This design was run with a modified .lib file in place of the original IHP SG13G2 PDK's. Gate delays, capacitances and power were changed (see the excerpt below), so these are not the results of the original IHP SG13G2. The PDK's .lef, .gds and wire RC files are unchanged.

===== config.mk =====
export PLATFORM = ihp-sg13g2
export DESIGN_NAME = mc_ctrl_ws
export DESIGN_NICKNAME = d
export VERILOG_FILES = /design/src/rtl/mc_ctrl_ws_pkg.sv /design/src/rtl/mc_ctrl_ws_alu_decode.sv /design/src/rtl/mc_ctrl_ws.sv
export SDC_FILE = /design/constraint.sdc
export NUM_CORES = 1
export LEC_CHECK = 0
export ABC_AREA = 1
export BUFFER_PORTS_ARGS = -buffer_cell sg13g2_buf_2
export CORE_MARGIN = 25
export CORE_UTILIZATION = 35
export CTS_BUF_LIST = sg13g2_buf_4
export DETAILED_ROUTE_END_ITERATION = 12
export LIB_FILES = /design/modified/sg13g2_stdcell_typ_1p20V_25C.lib
export PLACE_DENSITY_LB_ADDON = 0.1
export SLEW_MARGIN = 0
export SYNTH_ARGS = -nofsm -noshare
export SYNTH_HDL_FRONTEND = slang
export SYNTH_SLANG_ARGS = --single-unit

===== constraint.sdc =====
create_clock -name clk -period 0.8 [get_ports clk]
set_input_delay 0.04 -clock clk [delete_from_list [all_inputs] [get_ports clk]]
set_output_delay 0.04 -clock clk [all_outputs]
set_load 0.05 [all_outputs]

===== src/rtl/mc_ctrl_ws_pkg.sv =====
// -----------------------------------------------------------------------------
// mc_ctrl_ws_pkg
// Shared definitions for the multi-cycle MIPS control unit with wait states:
//   - opcode / func field constants
//   - ALU operation codes (3-bit, zero-extended to the ALU_OP_W port)
//   - FSM state encoding (4-bit enum)
//   - encodings for the reg_dst, wb_src, pc_src and alu_src_b mux selects
// No ports; imported by mc_alu_decode and mc_ctrl_ws.
// -----------------------------------------------------------------------------
package mc_ctrl_ws_pkg;

    // Primary opcodes (IR[31:26])
    localparam logic [5:0] OP_RTYPE = 6'b000000;
    localparam logic [5:0] OP_J     = 6'b000010;
    localparam logic [5:0] OP_JAL   = 6'b000011;
    localparam logic [5:0] OP_BEQ   = 6'b000100;
    localparam logic [5:0] OP_BNE   = 6'b000101;
    localparam logic [5:0] OP_ADDI  = 6'b001000;
    localparam logic [5:0] OP_SLTI  = 6'b001010;
    localparam logic [5:0] OP_ANDI  = 6'b001100;
    localparam logic [5:0] OP_ORI   = 6'b001101;
    localparam logic [5:0] OP_LW    = 6'b100011;
    localparam logic [5:0] OP_SW    = 6'b101011;

    // R-type function codes (IR[5:0])
    localparam logic [5:0] FN_JR  = 6'b001000;
    localparam logic [5:0] FN_ADD = 6'b100000;
    localparam logic [5:0] FN_SUB = 6'b100010;
    localparam logic [5:0] FN_AND = 6'b100100;
    localparam logic [5:0] FN_OR  = 6'b100101;
    localparam logic [5:0] FN_SLT = 6'b101010;

    // ALU operation codes
    localparam logic [2:0] ALU_ADD = 3'd0;
    localparam logic [2:0] ALU_SUB = 3'd1;
    localparam logic [2:0] ALU_AND = 3'd2;
    localparam logic [2:0] ALU_OR  = 3'd3;
    localparam logic [2:0] ALU_SLT = 3'd4;

    // Register-file destination select
    localparam logic [1:0] REGDST_RT  = 2'd0;
    localparam logic [1:0] REGDST_RD  = 2'd1;
    localparam logic [1:0] REGDST_R31 = 2'd2;

    // Write-back source select
    localparam logic [1:0] WB_ALUOUT = 2'd0;
    localparam logic [1:0] WB_MDR    = 2'd1;
    localparam logic [1:0] WB_PC     = 2'd2;

    // Next-PC source select
    localparam logic [1:0] PCSRC_ALU    = 2'd0;
    localparam logic [1:0] PCSRC_JUMP   = 2'd1;
    localparam logic [1:0] PCSRC_REG    = 2'd2;
    localparam logic [1:0] PCSRC_ALUOUT = 2'd3;

    // ALU B-operand select
    localparam logic [1:0] SRCB_B      = 2'd0;
    localparam logic [1:0] SRCB_FOUR   = 2'd1;
    localparam logic [1:0] SRCB_IMM    = 2'd2;
    localparam logic [1:0] SRCB_IMM_SH = 2'd3;

    // Controller states
    typedef enum logic [3:0] {
        ST_FETCH    = 4'd0,
        ST_DECODE   = 4'd1,
        ST_MEM_ADDR = 4'd2,
        ST_MEM_RD   = 4'd3,
        ST_MEM_WB   = 4'd4,
        ST_MEM_WR   = 4'd5,
        ST_R_EXEC   = 4'd6,
        ST_I_EXEC   = 4'd7,
        ST_WB_ALU   = 4'd8,
        ST_BRANCH   = 4'd9,
        ST_JUMP     = 4'd10,
        ST_JAL      = 4'd11,
        ST_JR       = 4'd12,
        ST_ILLEGAL  = 4'd13
    } state_e;

endpackage


===== src/rtl/mc_ctrl_ws_alu_decode.sv =====
// -----------------------------------------------------------------------------
// mc_alu_decode
// Combinational map from the instruction opcode/func fields to an ALU
// operation, plus a flag saying whether the pair names an ALU instruction
// (R-type ALU func or one of ADDI/ANDI/ORI/SLTI).
// Ports:
//   opcode_i  [5:0]  IR[31:26]
//   func_i    [5:0]  IR[5:0]
//   alu_op_o  [2:0]  decoded ALU operation (ADD when not valid)
//   valid_o          1 = the opcode/func pair is a decodable ALU operation
// -----------------------------------------------------------------------------
module mc_alu_decode
    import mc_ctrl_ws_pkg::*;
(
    input  logic [5:0] opcode_i,
    input  logic [5:0] func_i,
    output logic [2:0] alu_op_o,
    output logic       valid_o
);

    // Opcode/func to ALU operation lookup
    always_comb begin
        alu_op_o = ALU_ADD;
        valid_o  = 1'b0;
        case (opcode_i)
            OP_RTYPE: begin
                case (func_i)
                    FN_ADD:  begin alu_op_o = ALU_ADD; valid_o = 1'b1; end
                    FN_SUB:  begin alu_op_o = ALU_SUB; valid_o = 1'b1; end
                    FN_AND:  begin alu_op_o = ALU_AND; valid_o = 1'b1; end
                    FN_OR:   begin alu_op_o = ALU_OR;  valid_o = 1'b1; end
                    FN_SLT:  begin alu_op_o = ALU_SLT; valid_o = 1'b1; end
                    default: begin alu_op_o = ALU_ADD; valid_o = 1'b0; end
                endcase
            end
            OP_ADDI: begin alu_op_o = ALU_ADD; valid_o = 1'b1; end
            OP_ANDI: begin alu_op_o = ALU_AND; valid_o = 1'b1; end
            OP_ORI:  begin alu_op_o = ALU_OR;  valid_o = 1'b1; end
            OP_SLTI: begin alu_op_o = ALU_SLT; valid_o = 1'b1; end
            default: begin alu_op_o = ALU_ADD; valid_o = 1'b0; end
        endcase
    end

endmodule


===== src/rtl/mc_ctrl_ws.sv =====
// -----------------------------------------------------------------------------
// mc_ctrl_ws
// Multi-cycle MIPS control unit with memory wait states. Every memory access
// (fetch, load, store) holds its strobe until mem_ready_i. Supports R-type
// ALU ops, JR, LW/SW, BEQ/BNE, J, JAL, ADDI/ANDI/ORI/SLTI, and flags anything
// else as illegal.
// Optional build macro MC_CTRL_TIMEOUT_EN: bounds each wait to TIMEOUT_CYC
// cycles; on expiry mem_timeout_o pulses and the controller restarts at FETCH
// without updating PC, IR or registers. Without the macro waits are unbounded
// and mem_timeout_o stays 0.
// Ports:
//   clk, rst (async, active-high)
//   opcode_i/func_i  instruction fields, stable from DECODE to retirement
//   zero_i           ALU zero flag, used in BRANCH
//   mem_ready_i      memory access completes this cycle
//   pc_en_o, ir_write_o, i_or_d_o, mem_read_o, mem_write_o, reg_write_o
//   reg_dst_o, wb_src_o, alu_src_a_o, alu_src_b_o, pc_src_o, alu_op_o
//   illegal_o        one-cycle pulse for an undecodable instruction
//   mem_timeout_o    one-cycle pulse on wait-state expiry (optional feature)
// -----------------------------------------------------------------------------
module mc_ctrl_ws
    import mc_ctrl_ws_pkg::*;
#(
    parameter int ALU_OP_W    = 3,
    parameter int TIMEOUT_CYC = 15
) (
    input  logic                clk,
    input  logic                rst,
    input  logic [5:0]          opcode_i,
    input  logic [5:0]          func_i,
    input  logic                zero_i,
    input  logic                mem_ready_i,
    output logic                pc_en_o,
    output logic                ir_write_o,
    output logic                i_or_d_o,
    output logic                mem_read_o,
    output logic                mem_write_o,
    output logic                reg_write_o,
    output logic [1:0]          reg_dst_o,
    output logic [1:0]          wb_src_o,
    output logic                alu_src_a_o,
    output logic [1:0]          alu_src_b_o,
    output logic [1:0]          pc_src_o,
    output logic [ALU_OP_W-1:0] alu_op_o,
    output logic                illegal_o,
    output logic                mem_timeout_o
);

    // Unsupported configurations elaborate this marker block so they stand
    // out in elaboration reports; valid configurations never create it.
    if (ALU_OP_W < 3 || TIMEOUT_CYC < 1 || TIMEOUT_CYC > 255) begin : g_cfg_out_of_range
    end

    state_e     state_q, state_d;
    logic       dst_sel_q, dst_sel_d;   // 1 = rd, 0 = rt for WB_ALU
    logic [2:0] alu_op_s;
    logic [2:0] dec_op_s;
    logic       dec_valid_s;
    logic       timeout_hit_s;
    logic       timeout_pulse_s;

    mc_alu_decode u_alu_decode (
        .opcode_i (opcode_i),
        .func_i   (func_i),
        .alu_op_o (dec_op_s),
        .valid_o  (dec_valid_s)
    );

`ifdef MC_CTRL_TIMEOUT_EN
    localparam logic [7:0] WAIT_LAST = 8'(TIMEOUT_CYC - 1);

    logic [7:0] wait_cnt_q, wait_cnt_d;
    logic       wait_state_s;

    assign wait_state_s  = (state_q == ST_FETCH) || (state_q == ST_MEM_RD) ||
                           (state_q == ST_MEM_WR);
    // Fires in the TIMEOUT_CYC-th consecutive cycle without mem_ready.
    assign timeout_hit_s = wait_state_s && !mem_ready_i && (wait_cnt_q == WAIT_LAST);

    // Wait counter next value: clear on any state change or expiry
    always_comb begin
        if ((state_d != state_q) || timeout_hit_s) begin
            wait_cnt_d = 8'd0;
        end else if (wait_state_s && !mem_ready_i) begin
            wait_cnt_d = wait_cnt_q + 8'd1;
        end else begin
            wait_cnt_d = wait_cnt_q;
        end
    end

    // Wait counter register
    always_ff @(posedge clk or posedge rst) begin
        if (rst) begin
            wait_cnt_q <= 8'd0;
        end else begin
            wait_cnt_q <= wait_cnt_d;
        end
    end
`else
    assign timeout_hit_s = 1'b0;
`endif

    // Never set without the timeout feature, so the output is 0 in that build.
    assign mem_timeout_o = timeout_pulse_s;
    assign alu_op_o      = ALU_OP_W'(alu_op_s);

    // State and destination-select registers
    always_ff @(posedge clk or posedge rst) begin
        if (rst) begin
            state_q   <= ST_FETCH;
            dst_sel_q <= 1'b0;
        end else begin
            state_q   <= state_d;
            dst_sel_q <= dst_sel_d;
        end
    end

    // Next-state and Moore/qualified control outputs
    always_comb begin
        state_d         = state_q;
        dst_sel_d       = dst_sel_q;
        pc_en_o         = 1'b0;
        ir_write_o      = 1'b0;
        i_or_d_o        = 1'b0;
        mem_read_o      = 1'b0;
        mem_write_o     = 1'b0;
        reg_write_o     = 1'b0;
        reg_dst_o       = REGDST_RT;
        wb_src_o        = WB_ALUOUT;
        alu_src_a_o     = 1'b0;
        alu_src_b_o     = SRCB_B;
        pc_src_o        = PCSRC_ALU;
        alu_op_s        = ALU_ADD;
        illegal_o       = 1'b0;
        timeout_pulse_s = 1'b0;

        case (state_q)
            ST_FETCH: begin
                mem_read_o  = 1'b1;
                alu_src_b_o = SRCB_FOUR;
                if (mem_ready_i) begin
                    ir_write_o = 1'b1;
                    pc_en_o    = 1'b1;
                    state_d    = ST_DECODE;
                end else if (timeout_hit_s) begin
                    // Retry the same PC: nothing was loaded.
                    timeout_pulse_s = 1'b1;
                    state_d         = ST_FETCH;
                end else begin
                    state_d = ST_FETCH;
                end
            end
            ST_DECODE: begin
                // Speculative branch target PC + (imm << 2).
                alu_src_b_o = SRCB_IMM_SH;
                case (opcode_i)
                    OP_RTYPE: begin
                        if (func_i == FN_JR) begin
                            state_d = ST_JR;
                        end else if (dec_valid_s) begin
                            state_d = ST_R_EXEC;
                        end else begin
                            state_d = ST_ILLEGAL;
                        end
                    end
                    OP_LW, OP_SW:                       state_d = ST_MEM_ADDR;
                    OP_BEQ, OP_BNE:                     state_d = ST_BRANCH;
                    OP_J:                               state_d = ST_JUMP;
                    OP_JAL:                             state_d = ST_JAL;
                    OP_ADDI, OP_ANDI, OP_ORI, OP_SLTI:  state_d = ST_I_EXEC;
                    default:                            state_d = ST_ILLEGAL;
                endcase
            end
            ST_MEM_ADDR: begin
                alu_src_a_o = 1'b1;
                alu_src_b_o = SRCB_IMM;
                if (opcode_i == OP_LW) begin
                    state_d = ST_MEM_RD;
                end else begin
                    state_d = ST_MEM_WR;
                end
            end
            ST_MEM_RD: begin
                mem_read_o = 1'b1;
                i_or_d_o   = 1'b1;
                if (mem_ready_i) begin
                    state_d = ST_MEM_WB;
                end else if (timeout_hit_s) begin
                    timeout_pulse_s = 1'b1;
                    state_d         = ST_FETCH;
                end else begin
                    state_d = ST_MEM_RD;
                end
            end
            ST_MEM_WB: begin
                reg_write_o = 1'b1;
                wb_src_o    = WB_MDR;
                reg_dst_o   = REGDST_RT;
                state_d     = ST_FETCH;
            end
            ST_MEM_WR: begin
                mem_write_o = 1'b1;
                i_or_d_o    = 1'b1;
                if (mem_ready_i) begin
                    state_d = ST_FETCH;
                end else if (timeout_hit_s) begin
                    timeout_pulse_s = 1'b1;
                    state_d         = ST_FETCH;
                end else begin
                    state_d = ST_MEM_WR;
                end
            end
            ST_R_EXEC: begin
                alu_src_a_o = 1'b1;
                alu_op_s    = dec_op_s;
                dst_sel_d   = 1'b1;
                state_d     = ST_WB_ALU;
            end
            ST_I_EXEC: begin
                alu_src_a_o = 1'b1;
                alu_src_b_o = SRCB_IMM;
                alu_op_s    = dec_op_s;
                dst_sel_d   = 1'b0;
                state_d     = ST_WB_ALU;
            end
            ST_WB_ALU: begin
                reg_write_o = 1'b1;
                reg_dst_o   = dst_sel_q ? REGDST_RD : REGDST_RT;
                state_d     = ST_FETCH;
            end
            ST_BRANCH: begin
                alu_src_a_o = 1'b1;
                alu_op_s    = ALU_SUB;
                pc_src_o    = PCSRC_ALUOUT;
                // BNE takes the branch when the operands differ.
                pc_en_o     = (opcode_i == OP_BNE) ? ~zero_i : zero_i;
                state_d     = ST_FETCH;
            end
            ST_JUMP: begin
                pc_en_o  = 1'b1;
                pc_src_o = PCSRC_JUMP;
                state_d  = ST_FETCH;
            end
            ST_JAL: begin
                // PC already holds PC+4 from FETCH; that is the link value.
                pc_en_o     = 1'b1;
                pc_src_o    = PCSRC_JUMP;
                reg_write_o = 1'b1;
                reg_dst_o   = REGDST_R31;
                wb_src_o    = WB_PC;
                state_d     = ST_FETCH;
            end
            ST_JR: begin
                pc_en_o  = 1'b1;
                pc_src_o = PCSRC_REG;
                state_d  = ST_FETCH;
            end
            ST_ILLEGAL: begin
                illegal_o = 1'b1;
                state_d   = ST_FETCH;
            end
            default: begin
                state_d = ST_FETCH;
            end
        endcase
    end

endmodule


===== ihp-sg13g2_excerpts/config.mk =====
# From ihp-sg13g2/config.mk (excerpt)
# A value set with ?= is a default, which the design's own settings replace.
export DONT_USE_CELLS += \
sg13g2_lgcp_1 \
sg13g2_sighold \
sg13g2_slgcp_1 \
sg13g2_dfrbp_2
export IO_PLACER_V ?= Metal2
export IO_PLACER_H ?= Metal3
export MIN_ROUTING_LAYER    ?= Metal2
export MAX_ROUTING_LAYER    ?= Metal5

===== ihp-sg13g2_excerpts/tech.lef =====
# From ihp-sg13g2/lef/sg13g2_tech.lef (excerpt)
LAYER Metal1
  TYPE ROUTING ;
  DIRECTION HORIZONTAL ;
  PITCH 0.42 ;
  WIDTH 0.16 ;
END Metal1
LAYER Metal2
  TYPE ROUTING ;
  DIRECTION VERTICAL ;
  PITCH 0.48 ;
  WIDTH 0.20 ;
END Metal2
LAYER Metal3
  TYPE ROUTING ;
  DIRECTION HORIZONTAL ;
  PITCH 0.42 ;
  WIDTH 0.20 ;
END Metal3
LAYER Metal4
  TYPE ROUTING ;
  DIRECTION VERTICAL ;
  PITCH 0.48 ;
  WIDTH 0.20 ;
END Metal4
LAYER Metal5
  TYPE ROUTING ;
  DIRECTION HORIZONTAL ;
  PITCH 0.42 ;
  WIDTH 0.20 ;
END Metal5
# From ihp-sg13g2/lef/sg13g2_stdcell.lef (excerpt)
SITE CoreSite
  CLASS CORE ;
  SIZE 0.48 BY 3.78 ;
END CoreSite

===== ihp-sg13g2_excerpts/setRC.tcl =====
# From ihp-sg13g2/setRC.tcl (excerpt)
# Resistance in kohm and capacitance in pF, per um of wire. Final timing uses extracted values instead.
set_layer_rc -layer Metal2 -resistance 2.53519E-03 -capacitance 1.69121E-04
set_layer_rc -layer Metal3 -resistance 1.54329E-03 -capacitance 1.82832E-04
set_layer_rc -layer Metal4 -resistance 6.31424E-04 -capacitance 1.66454E-04
set_layer_rc -layer Metal5 -resistance 6.84051E-04 -capacitance 8.57431E-05
set_wire_rc -signal -resistance 2.07259E-03 -capacitance 1.73072E-04
set_wire_rc -clock -resistance 2.48603E-03 -capacitance 1.44812E-04

===== ihp-sg13g2_excerpts/modified/cells.lib =====
/* modified .lib: these are not the original PDK's values */
/* An excerpt, not the whole library; the values are the modified ones that the flow read. Cells:
   for some kinds of gate, the type with the most instances after synthesis of the first run. It
   also covers part of the worst setup path after synthesis of the first run. Some of that path's
   arcs have their delay table, with only the index points near the path's slews and loads. Further
   tables are examples, with their first few index points only. Other cells, attributes and tables
   are omitted. */
/* /design/modified/sg13g2_stdcell_typ_1p20V_25C.lib (modified) */
library (sg13g2_stdcell_typ_1p20V_25C) {
  delay_model : table_lookup;
  capacitive_load_unit (1,pf);
  leakage_power_unit : "1pW";
  time_unit : "1ns";
  voltage_unit : "1V";
  nom_voltage : 1.2;
  power_lut_template (POWER_7x7ds1) {
    variable_1 : input_transition_time;
    variable_2 : total_output_net_capacitance;
  }
  lu_table_template (TIMING_DELAY_7x7ds1) {
    variable_1 : input_net_transition;
    variable_2 : total_output_net_capacitance;
  }
  power_lut_template (passive_POWER_7x1ds1) {
    variable_1 : input_transition_time;
  }
  cell (sg13g2_a21o_1) {
    area : 12.7008;
    cell_leakage_power : 220.031;
    pin (X) {
      direction : "output";
      function : "((A1*A2)+B1)";
      timing () {
        related_pin : "A1";
        timing_sense : positive_unate;
        timing_type : combinational;
        cell_rise (TIMING_DELAY_7x7ds1) {
          index_1 ("0.0186, 0.0966, 0.174");
          index_2 ("0.001, 0.0234, 0.039");
          values ( \
            "0.079961, 0.149945, 0.193518", \
            "0.115477, 0.185584, 0.229136", \
            "0.140646, 0.211866, 0.255452" \
          );
        }
      }
    }
    pin (A1) {
      direction : "input";
      capacitance : 0.00214689;
    }
    pin (A2) {
      direction : "input";
      capacitance : 0.0022178;
    }
    pin (B1) {
      direction : "input";
      capacitance : 0.00207899;
    }
  }
  cell (sg13g2_buf_1) {
    area : 7.2576;
    cell_leakage_power : 103.698;
    pin (X) {
      direction : "output";
      function : "A";
      timing () {
        related_pin : "A";
        timing_sense : positive_unate;
        timing_type : combinational;
        cell_rise (TIMING_DELAY_7x7ds1) {
          index_1 ("0.0186, 0.0966, 0.174");
          index_2 ("0.001, 0.0234");
          values ( \
            "0.05318, 0.123387", \
            "0.0887825, 0.159674", \
            "0.111053, 0.182734" \
          );
        }
      }
    }
    pin (A) {
      direction : "input";
      capacitance : 0.00224076;
    }
  }
  cell (sg13g2_dfrbpq_1) {
    area : 48.9888;
    cell_leakage_power : 745.353;
    pin (Q) {
      direction : "output";
      function : "IQ";
      timing () {
        related_pin : "CLK";
        timing_sense : non_unate;
        timing_type : rising_edge;
        cell_fall (TIMING_DELAY_7x7ds1) {
          index_1 ("0.0186, 0.0966");
          index_2 ("0.001, 0.0234");
          values ( \
            "0.118799, 0.161021", \
            "0.147758, 0.190077" \
          );
        }
      }
    }
    pin (CLK) {
      direction : "input";
      capacitance : 0.00216035;
      internal_power () {
        rise_power (passive_POWER_7x1ds1) {
          index_1 ("0.0186, 0.0966, 0.174");
          values ( \
            "0.00961072, 0.00927463, 0.0092976" \
          );
        }
      }
    }
    pin (D) {
      direction : "input";
      capacitance : 0.0011073;
    }
    pin (RESET_B) {
      direction : "input";
      capacitance : 0.00396759;
    }
    ff (IQ,IQN) {
      clear : "RESET_B'";
      clocked_on : "CLK";
      next_state : "D";
    }
  }
  cell (sg13g2_inv_1) {
    area : 5.4432;
    cell_leakage_power : 65.5233;
    pin (Y) {
      direction : "output";
      function : "!(A)";
      timing () {
        related_pin : "A";
        timing_sense : negative_unate;
        timing_type : combinational;
        cell_fall (TIMING_DELAY_7x7ds1) {
          index_1 ("0.0186, 0.0966");
          index_2 ("0.001, 0.0234, 0.039");
          values ( \
            "0.0129245, 0.0468963, 0.0692952", \
            "0.0257947, 0.0766025, 0.101063" \
          );
        }
      }
      internal_power () {
        related_pin : "A";
        rise_power (POWER_7x7ds1) {
          index_1 ("0.0186, 0.0966, 0.174");
          index_2 ("0.001, 0.0234, 0.039");
          values ( \
            "0.000911022, 0.00117152, 0.00116794", \
            "0.000910752, 0.00102651, 0.00107251", \
            "0.00102084, 0.00099309, 0.00102088" \
          );
        }
      }
    }
    pin (A) {
      direction : "input";
      capacitance : 0.00249468;
    }
  }
  cell (sg13g2_nand2_1) {
    area : 7.2576;
    cell_leakage_power : 75.5584;
    pin (Y) {
      direction : "output";
      function : "!(A*B)";
      timing () {
        related_pin : "A";
        timing_sense : negative_unate;
        timing_type : combinational;
        cell_rise (TIMING_DELAY_7x7ds1) {
          index_1 ("0.0186, 0.0966");
          index_2 ("0.001, 0.0234, 0.039");
          values ( \
            "0.0147667, 0.0564592, 0.0845624", \
            "0.0284086, 0.0841834, 0.113289" \
          );
        }
      }
      internal_power () {
        related_pin : "B";
        rise_power (POWER_7x7ds1) {
          index_1 ("0.0186, 0.0966");
          index_2 ("0.001, 0.0234");
          values ( \
            "0.00147698, 0.00158869", \
            "0.00136147, 0.00148561" \
          );
        }
      }
    }
    pin (A) {
      direction : "input";
      capacitance : 0.00230874;
    }
    pin (B) {
      direction : "input";
      capacitance : 0.0023825;
    }
  }
  cell (sg13g2_nor2_1) {
    area : 7.2576;
    cell_leakage_power : 93.7036;
    pin (Y) {
      direction : "output";
      function : "!(A+B)";
      timing () {
        related_pin : "A";
        timing_sense : negative_unate;
        timing_type : combinational;
        cell_rise (TIMING_DELAY_7x7ds1) {
          index_1 ("0.0186, 0.0966");
          index_2 ("0.001, 0.0234");
          values ( \
            "0.0415284, 0.171188", \
            "0.0649545, 0.202" \
          );
        }
      }
    }
    pin (A) {
      direction : "input";
      capacitance : 0.00252376;
    }
    pin (B) {
      direction : "input";
      capacitance : 0.00242282;
    }
  }
  cell (sg13g2_nor3_1) {
    area : 9.072;
    pin (Y) {
      direction : "output";
      function : "!(A+B+C)";
      timing () {
        related_pin : "C";
        timing_sense : negative_unate;
        timing_type : combinational;
        cell_rise (TIMING_DELAY_7x7ds1) {
          index_1 ("0.0186, 0.0966");
          index_2 ("0.039, 0.0648, 0.108");
          values ( \
            "0.388592, 0.611896, 0.985444", \
            "0.418245, 0.642163, 1.01715" \
          );
        }
      }
    }
    pin (A) {
      direction : "input";
      capacitance : 0.00249911;
    }
    pin (B) {
      direction : "input";
      capacitance : 0.00250848;
    }
    pin (C) {
      direction : "input";
      capacitance : 0.00240597;
    }
  }
  cell (sg13g2_o21ai_1) {
    area : 9.072;
    cell_leakage_power : 110.177;
    pin (Y) {
      direction : "output";
      function : "!((A1+A2)*B1)";
      timing () {
        related_pin : "A1";
        timing_sense : negative_unate;
        timing_type : combinational;
        cell_rise (TIMING_DELAY_7x7ds1) {
          index_1 ("0.0186, 0.0966");
          index_2 ("0.001, 0.0234, 0.039");
          values ( \
            "0.0601573, 0.201264, 0.297886", \
            "0.0858135, 0.230429, 0.327305" \
          );
        }
      }
    }
    pin (A1) {
      direction : "input";
      capacitance : 0.0030344;
    }
    pin (A2) {
      direction : "input";
      capacitance : 0.00300654;
    }
    pin (B1) {
      direction : "input";
      capacitance : 0.00288867;
    }
  }
  cell (sg13g2_or3_1) {
    area : 12.7008;
    cell_leakage_power : 103.635;
    pin (X) {
      direction : "output";
      function : "(A+B+C)";
      timing () {
        related_pin : "C";
        timing_sense : positive_unate;
        timing_type : combinational;
        cell_rise (TIMING_DELAY_7x7ds1) {
          index_1 ("0.6408, 1.263");
          index_2 ("0.039, 0.0648");
          values ( \
            "0.258057, 0.31635", \
            "0.317875, 0.376287" \
          );
        }
      }
    }
    pin (A) {
      direction : "input";
      capacitance : 0.00204944;
    }
    pin (B) {
      direction : "input";
      capacitance : 0.00199683;
    }
    pin (C) {
      direction : "input";
      capacitance : 0.00189843;
    }
  }
  cell (sg13g2_tielo) {
    area : 7.2576;
    cell_leakage_power : 56.691;
    pin (L_LO) {
      direction : "output";
      function : "0";
    }
  }
}

The following results are with the modified .lib, not the original.
# After elaboration in Yosys (flattened, before gate mapping)
# Index checks and enable logic that the tools add are counted.
[op_classes]
eq_ne = 29
muxes = 29
bitwise_logic = 1
n_reduce_logical = 15
[op_table]
columns = ["operator", "count"]
rows = [
  ["case mux 4 bit (6 select lines)", 2],
  ["equality test 6 bit (second input constant)", 7],
  ["equality test 6 x 4 -> 1 bit (second input constant)", 5],
  ["equality test 4 bit (second input constant)", 6],
  ["case mux 3 bit (4 select lines)", 2],
  ["equality test 4 x 3 -> 1 bit (second input constant)", 4],
  ["OR reduction 2 bit", 7],
  ["equality test 6 x 2 -> 1 bit (second input constant)", 2],
  ["equality test 6 x 3 -> 1 bit (second input constant)", 2],
  ["2-to-1 mux 1 bit", 12],
  ["case mux 2 bit (3 select lines)", 2],
  ["2-to-1 mux 3 bit", 3],
  ["equality test 4 x 2 -> 1 bit (second input constant)", 2],
  ["2-to-1 mux 4 bit", 2],
  ["case mux 2 bit (2 select lines)", 2],
  ["OR reduction 4 bit", 2],
  ["zero test 6 bit", 1],
  ["case mux 3 bit (2 select lines)", 1],
  ["OR reduction 3 bit", 2],
  ["OR reduction 5 bit", 1],
  ["equality test 4 x 1 -> 1 bit (second input constant)", 1],
  ["zero test 4 bit", 1],
  ["case mux 1 bit (2 select lines)", 2],
  ["case mux 1 bit (3 select lines)", 1],
  ["2 further kinds", 2],
]
[word_totals]
ff_bits = 5
in_bits = 16
output_inout_bits = 20
wordCells = 76

# Depth between registers and ports, before layout
# Gate-level depths: netlist of the first run.
[depth]
word_depth = 8
depth_mapped = 14
depth_no_buf = 14

# Hierarchy
# From an unflattened synthesis of the first run, not the netlist that was laid out.
[hier_totals]
cells_unflattened = 170
area_unflattened_um2 = 1554.9
[modules_own_cells]
columns = ["mod", "instances", "cells_per_inst", "area_per_inst_um2", "seq_area_each_um2"]
rows = [
  ["mc_ctrl_ws", 1, 132, 1239.2, 244.9],
  ["mc_alu_decode", 1, 38, 315.7, 0.0],
]

# Worst setup path before layout of the first run
# No wires, ideal clock.
[synth_timing]
kind = "reg2out"
start = "register state_q[1]"
end = "output reg_write_o"
arrival_ps = 1053
required_ps = 760
path_slack_ps = -293
stages_incl_launch_ff = 5
n_path_buf = 0
cell_sequence = "dfrbpq_1 nor2_1 inv_1 nor3_1 or3_1"
[synth_via]
elab_chain_cells = 3
elab_cells_between_ends = 5
cone_classes = "eq/ne: 3; mux: 1; reduce/logical: 1"
[synth_lines]
columns = ["item", "line_no", "text"]
rows = [
  ["start: declaration", "mc_ctrl_ws.sv:54", "state_e state_q, state_d;"],
  ["start signal: assignment", "mc_ctrl_ws.sv:113", "state_q <= state_d;"],
  ["equality test 4 bit or equality test 4 x 3 -> 1 bit (tied branches)", "mc_ctrl_ws.sv:137", "case (state_q)"],
  ["OR reduction 3 bit (no source line) (*)", "--", ""],
  ["2-to-1 mux 1 bit (*)", "mc_ctrl_ws.sv:137", ""],
  ["end: declaration", "mc_ctrl_ws.sv:38", "output logic reg_write_o,"],
]
# Every way passes the cells marked *; elsewhere a longest branch is shown, timed or not.

# Worst setup path in the final report of the first run
[layout_timing]
start = "register state_q[3]"
end = "output alu_op_o[1]"
[layout_via]
elab_chain_cells = 3
elab_cells_between_ends = 5
cone_classes = "eq/ne: 3; mux: 1; reduce/logical: 1"
[layout_lines]
columns = ["item", "line_no", "text"]
rows = [
  ["equality test 4 x 3 -> 1 bit", "mc_ctrl_ws.sv:137", ""],
  ["OR reduction 2 bit (no source line)", "--", ""],
  ["case mux 3 bit (2 select lines) (*)", "mc_ctrl_ws.sv:137", ""],
  ["end: declaration", "mc_ctrl_ws.sv:44", "output logic [ALU_OP_W-1:0] alu_op_o,"],
]
# Marked as above.

# Cells and area after synthesis of the first run, for the excerpt's cell types
[synth_cell_usage]
columns = ["lib_cell", "count", "area_um2"]
rows = [
  ["inv_1", 42, 228.6],
  ["nand2_1", 36, 261.3],
  ["nor2_1", 12, 87.1],
  ["o21ai_1", 7, 63.5],
  ["dfrbpq_1", 5, 244.9],
  ["nor3_1", 3, 27.2],
  ["buf_1", 3, 21.8],
  ["a21o_1", 2, 25.4],
  ["or3_1", 1, 12.7],
  ["tielo", 1, 7.3],
  ["other types (8)", 51, 471.7],
  ["all cells", 163, 1451.5],
]

# Cell delays on the worst setup path before layout of the first run
# No wires, ideal clock.
[synth_launch]
kind = "reg2out"
launch_clk_at_ns = 0.0000
[synth_arcs]
columns = ["lib_cell", "arc", "edge_in_out", "input_slew_ns", "load_cap_pF", "arc_delay_ns", "t_out_ns"]
rows = [
  ["dfrbpq_1", "CLK->Q", "rise->fall", 0.0000, 0.0166, 0.1412, 0.1412],
  ["nor2_1", "A->Y", "fall->rise", 0.0456, 0.0074, 0.0872, 0.2284],
  ["inv_1", "A->Y", "rise->fall", 0.0823, 0.0070, 0.0362, 0.2646],
  ["nor3_1", "C->Y", "fall->rise", 0.0257, 0.0520, 0.5036, 0.7682],
  ["or3_1", "C->X", "rise->rise", 0.6611, 0.0500, 0.2849, 1.0531],
]
[synth_capture]
arrival_ns = 1.0531
required_ns = 0.7600
path_slack_ns = -0.2931

The following results are with the modified .lib, not the original.
==> run summary, run 1 <==
Status: completed
Core Util, Final: 54.3%
Worst min path class: in -> async
Startpoint types: flop
Die X: 114 µm
Final Cycle Share: 98.9%
Synth Instances: 163
Comb pwr share: 68.1%
Tmin final: 0.791 ns
Peak Freq: 1.26 GHz
Metal2 WL: 2140 µm
Slew margin rel.: 93.7%
Buffers on Ports: 34
Fin. Hold Viols: 0
Net Sw Frac: 48.5%
Crit path max fanout: 6
Die ar.: 0.0131 mm²
Worst-path clk slew: 0.03 ns
Filler cells: 245
Max-slew violations: 0
Post-DRT Antenna Nets: 0
Worst EP required: 0.76 ns
CTS root buf: buf_4
Critical path data arrival time: 0.75 ns
Fin cells: 205
Share of layout cells above drive strength 1: 30.7%
Leak pwr: 122 nW
Power Density: 969 mW/mm²
Setup_tns: 0 ns
Seq cells post-synth: 5
Psw: 0.984 mW
Max-fanout violation count: 0
Die span in y: 114 µm
Sequential-to-total area share from yosys stat: 16.9%
Library cells used by synthesis: 18
Reg-to-reg slack, setup: 0.09 ns
Clk buf depth: 2
Placer Congestion: 0.497
DPL Wire Length: 3210 µm
Worst skew pair latency: 0.17 ns
Diode count: 0
Iter 0 DRT Violations: 66
Starting density of the core: 37.6%
Syn_nets: 179
Top Ports: 36
Commonest non-fill, non-tap cell in the layout: inv_1
# DRC: 0
Reg-to-Reg Start: state_q[3]$_DFF_PP0_
CP Capture Type: primary output
Tap Count: 0
Inst Count DP: 196
First-pass GRT wire length: 5880 µm
Setup Viol. Count Final: 0
# nets final: 222
Crit path kind: reg -> out
Vias per inst: 5.20
Clk sinks: 5
Number of H-tree levels: 1
Core footprint: 0.00386 mm²
Hold slack: 0.0772 ns
Number of global-route vias before repair: 1010
Num rows: 16
Worst-Margin Slew: 0.157 ns
Routed wl Metal3: 1580 µm
Area delta synth->final: 44.4%
Clock power share: 8.9%
Reg area: 252 µm²
Int Pwr: 1.05 mW
Metal4 wire length: 127 µm
Clock buffer count from CTS: 3
Max VDD drop: 11.9 mV
Unrepaired setup endpoints after global routing: true
Final WL: 3850 µm
Total track usage: 4.00%
Avg Synthesized Cell Area: 8.91 µm²
TritonCTS clock tree: built
Synth warnings: 1
Pin count of the biggest net entering global routing: 8
Worst R2R Path Depth: 5
Seq pwr share: 23.0%
Drt wl/cell: 18.8 µm
Commonest non-fill, non-tap cells in the layout: inv_1, nand2_1, nand3_1
Multi-input logic area: 960 µm²
Initial antenna violation count: 0
DR pass1 iterations: 4
CTS Hold Bufs: 0
Post-Syn Area: 0.00145 mm²
Skew final: 0.00114 ns
Vias: 1065
Number of max-cap violations: 0
Gr ovfl total: 0
FF-to-FF End: dst_sel_q$_DFFE_PP0P_
## cells by family (layout without fill, tap and decap cells)
| group | after synthesis | after routing | synth area share [%] |
|---|---|---|---|
| AND/OR/NAND/NOR | 97 | 97 | 56.1 |
| buffers and inverters | 50 | 92 | 19.7 |
| AO/OA/AOI/OAI | 10 | 10 | 6.75 |
| flip-flops | 5 | 5 | 16.9 |
| other | 1 | 1 | 0.500 |
## Yosys cell counts
cell / n / area (µm²)
dfrbpq_1: 5 / 245
nand4_1: 5 / 54.4
a21o_1: 2 / 25.4
buf_1: 3 / 21.8
nand3_1: 26 / 236
tielo: 1 / 7.26
nor3_1: 3 / 27.2
nand3b_1: 1 / 12.7
nor2_1: 12 / 87.1
inv_1: 42 / 229
or3_1: 1 / 12.7
nand2_2: 2 / 21.8
nand2_1: 36 / 261
inv_2: 5 / 36.3
a21oi_1: 1 / 9.07
nand2b_1: 10 / 90.7
nor2_2: 1 / 10.9
o21ai_1: 7 / 63.5
## routing by layer
layer,global-route usage [%],up-vias,part of all wire [%]
Metal4,0,0,3.3
Metal3,6.04,35,41
Metal2,10.5,450,56
Metal1,-,580,-
Metal5,0,-,0
## per-stage QoR
stage / total power [mW] / worst slack (ns) / cell area, µm²
finish: 2.03 / 0.00856 / 2100
floorplan: 1.18 / -0.0295 / 1470
global placement: 1.50 / 0.0851 / 1770
global route: 2.16 / -0.0657 / 2100
detailed placement: 1.50 / 0.0653 / 1770
CTS: 1.82 / -0.00236 / 1940
## final cells by class
type,instances,share of cell area (%)
multi-input combinational,107,45.8
timing repair buffer,41,26.6
inverter,47,12.9
sequential,5,12.0
clock buffer,3,2.08
tie,1,0.346
clock inverter,1,0.260
## worst max-delay path, cell delays in order, from the launching register on
cell and delay [ns]:
dfrbpq_2 0.16, inv_2 0.03, nand3_1 0.13, a21o_1 0.15, inv_2 0.03, buf_16 0.08
## state kept, by name (all words and copies together), names as in the netlist
register   cells
state_q        4
dst_sel_q      1
## repair_timing
action                                  CTS  global route
gates resized for setup                  18            23
endpoints found under the setup margin    9            15
pin swaps                                 1             3
setup buffers                             4             3
## power groups by stage
stage / combinational (mW) / sequential (mW) / clock (mW)
final: 1.38 / 0.467 / 0.180
after global routing: 1.49 / 0.481 / 0.194
after CTS: 1.18 / 0.451 / 0.183
after detailed placement: 1.06 / 0.445 / 0
after global placement: 1.05 / 0.447 / 0
after floorplan: 0.745 / 0.435 / 0
## worst max path at each step
stage	to	from
finish	alu_op_o[1]	state_q[3]$_DFF_PP0_
global route	alu_op_o[1]	state_q[3]$_DFF_PP0_
CTS	dst_sel_q$_DFFE_PP0P_	state_q[3]$_DFF_PP0_
detailed placement	alu_op_o[0]	opcode_i[0]
global placement	alu_op_o[0]	opcode_i[0]
floorplan	reg_write_o	state_q[1]$_DFF_PP0_
(Power assumes the default switching activity.)
==> inputs of run 2 (changes only) <==
--- a/config.mk
+++ b/config.mk
@@ -5,7 +5,6 @@
 export SDC_FILE = /design/constraint.sdc
 export NUM_CORES = 1
 export LEC_CHECK = 0
-export ABC_AREA = 1
 export BUFFER_PORTS_ARGS = -buffer_cell sg13g2_buf_2
 export CORE_MARGIN = 25
 export CORE_UTILIZATION = 35
The following results are with the modified .lib, not the original.
==> run summary, run 2 <==
FF-to-FF End: state_q[1]$_DFF_PP0_
Seq cells post-synth: 5
Top cell type by total area after synthesis: dfrbpq_1
Slowest-stage cell, CP: dfrbpq_2
Critical path data arrival time: 0.81 ns
Peak Freq: 1.18 GHz
Commonest non-fill, non-tap cells in the layout: buf_1, buf_8, buf_2
Power Density: 1100 mW/mm²
Gr ovfl total: 0
Core footprint: 0.00386 mm²
Skew final: 0.00392 ns
Crit path kind: reg -> out
Vias: 1081
Die ar.: 0.0131 mm²
Clk sinks: 5
Setup Viol. Count Final: 7
Commonest non-fill, non-tap cell in the layout: buf_1
Number of H-tree levels: 1
Crit path max fanout: 7
Slew margin rel.: 92.2%
Violated checks: setup timing
Avg Synthesized Cell Area: 11.0 µm²
Post-synth top flop: dfrbpq_1
Biggest regs: state_q x4, dst_sel_q x1
Placer Congestion: 0.508
DR pass1 iterations: 4
Setup_tns: -0.169 ns
Synth top area cells: dfrbpq_1, nand3_1, nor3_1
Reg-to-Reg Start: state_q[2]$_DFF_PP0_
Final worst setup slack: -0.0467 ns
Tmin final: 0.847 ns
Fin. Hold Viols: 0
Drt wl/cell: 22.2 µm
Clk buf depth: 2
Total track usage: 4.67%
CTS Hold Bufs: 0
Number of flip-flops in the largest register: 4
Number of global-route vias before repair: 1112
Number of max-cap violations: 0
CTS root buf: buf_4
Vias per inst: 5.60
Most flop-heavy register: state_q
Area delta synth->final: 62.6%
Reg-to-reg slack, setup: 0.08 ns
Max VDD drop: 4.31 mV
Worst EP required: 0.76 ns
Die X: 115 µm
Iter 0 DRT Violations: 62
Library cells used by synthesis: 31
Core Util, Final: 61.4%
Worst R2R Path Depth: 5
Worst skew pair latency: 0.17 ns
Post-placement cell area: 0.00193 mm²
Pin count of the biggest net entering global routing: 9
Clock buffer count from CTS: 3
Status: complete, but fails checks
Buffers on Ports: 34
Worst min path class: in -> async
Filler cells: 224
Startpoint types: flop
DPL Wire Length: 3590 µm
Top Ports: 36
Count leader, synth: nor2_1
Syn_nets: 148
Share of layout cells above drive strength 1: 36.3%
# nets final: 210
Crit path cell chain: nand3b_1 -> nor2_1 -> a22oi_1 -> o21ai_1 -> buf_8
Final Cell Area: 0.00237 mm²
Worst-Margin Slew: 0.195 ns
Worst-path clk slew: 0.03 ns
Final WL: 4280 µm
Synth top cells by count: nor2_1, nand3_1, nor3_1
Synth top area share: 16.8%
Synth Instances: 132
Sequential-to-total area share from yosys stat: 16.8%
Inst Count DP: 181
Starting density of the core: 37.7%
Initial antenna violation count: 0
Final Cycle Share: 106%
Max incr delay on CP: 0.17 ns
Unrepaired setup endpoints after global routing: true
Fin cells: 193
Post-Syn Area: 0.00146 mm²
First-pass GRT wire length: 6860 µm
Diode count: 0
Die span in y: 115 µm
Num rows: 16
Post-DRT Antenna Nets: 0
# DRC: 0
Max-fanout violation count: 0
Tap Count: 0
TritonCTS clock tree: built
Max-slew violations: 0
Synth warnings: 1
Leak pwr: 111 nW
CP Capture Type: primary output
[run 2: cell count changes after synthesis, sizes merged, moves of 3 or more]
cell / change
inv: -37
nor4: +4
buf: +5
a21oi: +6
nand2b: -3
nand2: -31
and2: +5
nor2b: +7
nor3: +10
nand3: -15
a22oi: +4
and3: +5
[run 2: metrics by stage]
stage	total power, mW	setup slack (ns)	hold WS, ns
floorplan	1.48	-0.117	0.138
global placement	1.90	-0.00607	0.208
detailed placement	1.92	-0.0400	0.205
CTS	2.46	-0.0497	0.0859
global route	2.80	-0.123	0.0918
finish	2.61	-0.0467	0.0839
[run 2: timing repair]
item / in CTS / in global routing
setup buffers: 2 / 6
setup endpoints to repair: 17 / 17
gates resized for setup: 35 / 17
pin swaps: 5 / 14
[run 2: how the worst max path moves through the flow]
stage	startpoint	end	depth (start not counted)
after floorplan	state_q[0]$_DFF_PP0_	pc_en_o	4
after global placement	opcode_i[4]	alu_op_o[0]	6
after detailed placement	opcode_i[4]	alu_op_o[0]	6
after CTS	state_q[0]$_DFF_PP0_	pc_en_o	4
after global routing	state_q[0]$_DFF_PP0_	pc_en_o	4
final	state_q[1]$_DFF_PP0_	alu_op_o[0]	5
[run 2: worst max-delay path: cells and delay by family (launching register included)]
family / cells / cell delay, ns
simple gates: 2 / 0.21
flops: 1 / 0.17
compound gates: 2 / 0.13
buf+inv: 1 / 0.13
[run 2: power breakdown]
group	internal, mW	switching, mW	total (mW)
registers	0.411	0.0834	0.494
logic	0.840	1.10	1.94
clock network	0.119	0.0601	0.180
total	1.37	1.24	2.61
[run 2: layout make-up]
type	instances	area (µm²)	share of cell area, %
Multi-Input combinational cell	108	1160	48.9
Sequential cell	5	252	10.6
Clock buffer	3	43.5	1.84
Inverter	10	58.1	2.45
Timing Repair Buffer	65	846	35.7
Tie cell	1	7.26	0.306
Clock inverter	1	5.44	0.230
[run 2: logic make-up after synthesis]
kind of cell,Yosys count,synth area share [%]
AND/OR/NAND/NOR,81,53.6
AO/OA/AOI/OAI,22,15.2
buffers and inverters,18,8.47
flip-flops,5,16.8
XOR/XNOR,3,2.99
multiplexers,2,2.49
other,1,0.498
[run 2: layer usage]
metal,GRT usage (%),wire [µm],vias to the layer above
Metal3,6.58,1730,16
Metal1,-,-,591
Metal2,12.9,2450,474
Metal5,0,0,-
Metal4,0,101,0
==> inputs of run 3 (changes only) <==
--- a/config.mk
+++ b/config.mk
@@ -6,6 +6,8 @@
 export NUM_CORES = 1
 export LEC_CHECK = 0
 export BUFFER_PORTS_ARGS = -buffer_cell sg13g2_buf_2
+export CELL_PAD_IN_SITES_DETAIL_PLACEMENT = 0
+export CELL_PAD_IN_SITES_GLOBAL_PLACEMENT = 1
 export CORE_MARGIN = 25
 export CORE_UTILIZATION = 35
 export CTS_BUF_LIST = sg13g2_buf_4
==> constraint.sdc (replaced) <==
create_clock -name clk -period 0.85 [get_ports clk]
set_input_delay 0.0425 -clock clk [delete_from_list [all_inputs] [get_ports clk]]
set_output_delay 0.0425 -clock clk [all_outputs]
set_load 0.05 [all_outputs]
The following results are with the modified .lib, not the original.
==> run summary, run 3 (same netlist as run 2, synthesis figures left out) <==
Status: complete, but fails checks
Violated checks: setup timing
Worst skew pair latency: 0.17 ns
Clock buffer count from CTS: 3
Hold slack: 0.0822 ns
Unrepaired setup endpoints after global routing: true
Net Sw Frac: 49.2%
Fin. Hold Viols: 0
Setup Viol. Count Final: 2
Crit path max fanout: 8
Tap Count: 0
Peak Freq: 1.16 GHz
Leak pwr: 112 nW
# nets final: 205
Fin cells: 188
Reg-to-reg slack, setup: 0.09 ns
Initial antenna violation count: 0
Number of flip-flops in the largest register: 4
Startpoint types: flop
DR pass1 iterations: 4
Iter 0 DRT Violations: 62
Max-fanout violation count: 0
CP Capture Type: primary output
Top Ports: 36
Commonest non-fill, non-tap cell in the layout: buf_1
Skew final: 0.00197 ns
Buffers on Ports: 34
Die ar.: 0.0131 mm²
Share of layout cells above drive strength 1: 35.6%
Final Cycle Share: 101%
Int Pwr: 1.15 mW
Power Density: 978 mW/mm²
Seq pwr share: 20.6%
Vias: 1084
Clk buf depth: 2
Worst R2R Path Depth: 6
Area delta synth->final: 59.4%
Commonest non-fill, non-tap cells in the layout: buf_1, buf_2, buf_8
TritonCTS clock tree: built
Total track usage: 4.44%
Worst min path class: in -> async
Die X: 115 µm
Post-DRT Antenna Nets: 0
Most flop-heavy register: state_q
Die span in y: 115 µm
Inst Count DP: 177
Final WL: 4230 µm
DPL Wire Length: 3460 µm
Critical path data arrival time: 0.82 ns
Starting density of the core: 37.7%
Final worst setup slack: -0.0102 ns
Num rows: 16
Drt wl/cell: 22.5 µm
# DRC: 0
Placer Congestion: 0.498
Biggest regs: state_q x4, dst_sel_q x1
Clk sinks: 5
Core footprint: 0.00386 mm²
Comb pwr share: 71.9%
FF-to-FF End: state_q[1]$_DFF_PP0_
Worst-Margin Slew: 0.204 ns
Reg-to-Reg Start: state_q[0]$_DFF_PP0_
CTS Hold Bufs: 0
First-pass GRT wire length: 6570 µm
Diode count: 0
Post-Place Worst Slack: 0.0213 ns
Number of global-route vias before repair: 1120
Worst EP required: 0.81 ns
CTS root buf: buf_4
Max-slew violations: 0
Crit path kind: reg -> out
Gr ovfl total: 0
Clock power share: 7.5%
Max VDD drop: 5.59 mV
Vias per inst: 5.77
Number of max-cap violations: 0
Slew margin rel.: 91.9%
Tmin final: 0.860 ns
Worst-path clk slew: 0.03 ns
Pin count of the biggest net entering global routing: 9
Number of H-tree levels: 1
Psw: 1.12 mW
## run 3: critical path, cell delays in order (launching register included)
cell,delay [ns]
dfrbpq_2,0.18
buf_2,0.11
xnor2_1,0.09
a21oi_1,0.09
nor2_2,0.07
buf_8,0.10
## run 3: worst max path at each step
stage	depth (start not counted)	end	slack (ns)	from
after floorplan	4	pc_en_o	-0.07	state_q[0]$_DFF_PP0_
after global placement	6	pc_en_o	0.03	opcode_i[1]
after detailed placement	6	alu_op_o[1]	0.02	opcode_i[5]
after CTS	5	alu_src_b_o[1]	-0.02	state_q[0]$_DFF_PP0_
after global routing	4	pc_en_o	-0.08	state_q[0]$_DFF_PP0_
final	5	alu_src_b_o[1]	-0.01	state_q[0]$_DFF_PP0_
## run 3: area by class of cell
cell class | count | area [µm²]
Fill cell | 229 | 1540
Multi-Input combinational cell | 108 | 1170
Timing Repair Buffer | 60 | 793
Sequential cell | 5 | 252
Inverter | 10 | 54.4
Clock buffer | 3 | 43.5
Tie cell | 1 | 7.26
Clock inverter | 1 | 5.44
## run 3: per-layer routing
metal	up-vias	track usage [%]	wire length [µm]
Metal1	579	-	-
Metal2	495	11.3	2330
Metal3	10	7.00	1860
Metal4	0	0	37
Metal5	-	0	0
## run 3: power by group through the flow
stage	Combinational, mW	Clock, mW	Sequential, mW
4_1_cts	1.49	0.173	0.466
5_1_grt	1.78	0.182	0.476
3_5_place_dp	1.29	0	0.449
2_1_floorplan	0.963	0	0.415
3_3_place_gp	1.27	0	0.447
6_report	1.63	0.170	0.468
## run 3: per-stage QoR
| step | power, mW | util [%] | cell area, µm² | TNS (ns) |
|---|---|---|---|---|
| after floorplan | 1.38 | - | 1500 | -0.104 |
| after global placement | 1.72 | 48.3 | 1870 | 0 |
| after detailed placement | 1.74 | 48.3 | 1870 | 0 |
| after CTS | 2.13 | 53.8 | 2080 | -0.0325 |
| after global routing | 2.44 | 60.2 | 2320 | -0.335 |
| final | 2.27 | 60.2 | 2320 | -0.0140 |
## run 3: what timing repair did
item,in CTS,in global routing
setup buffers,2,5
gates resized for setup,27,26
endpoints found under the setup margin,16,17
pin swaps,4,6
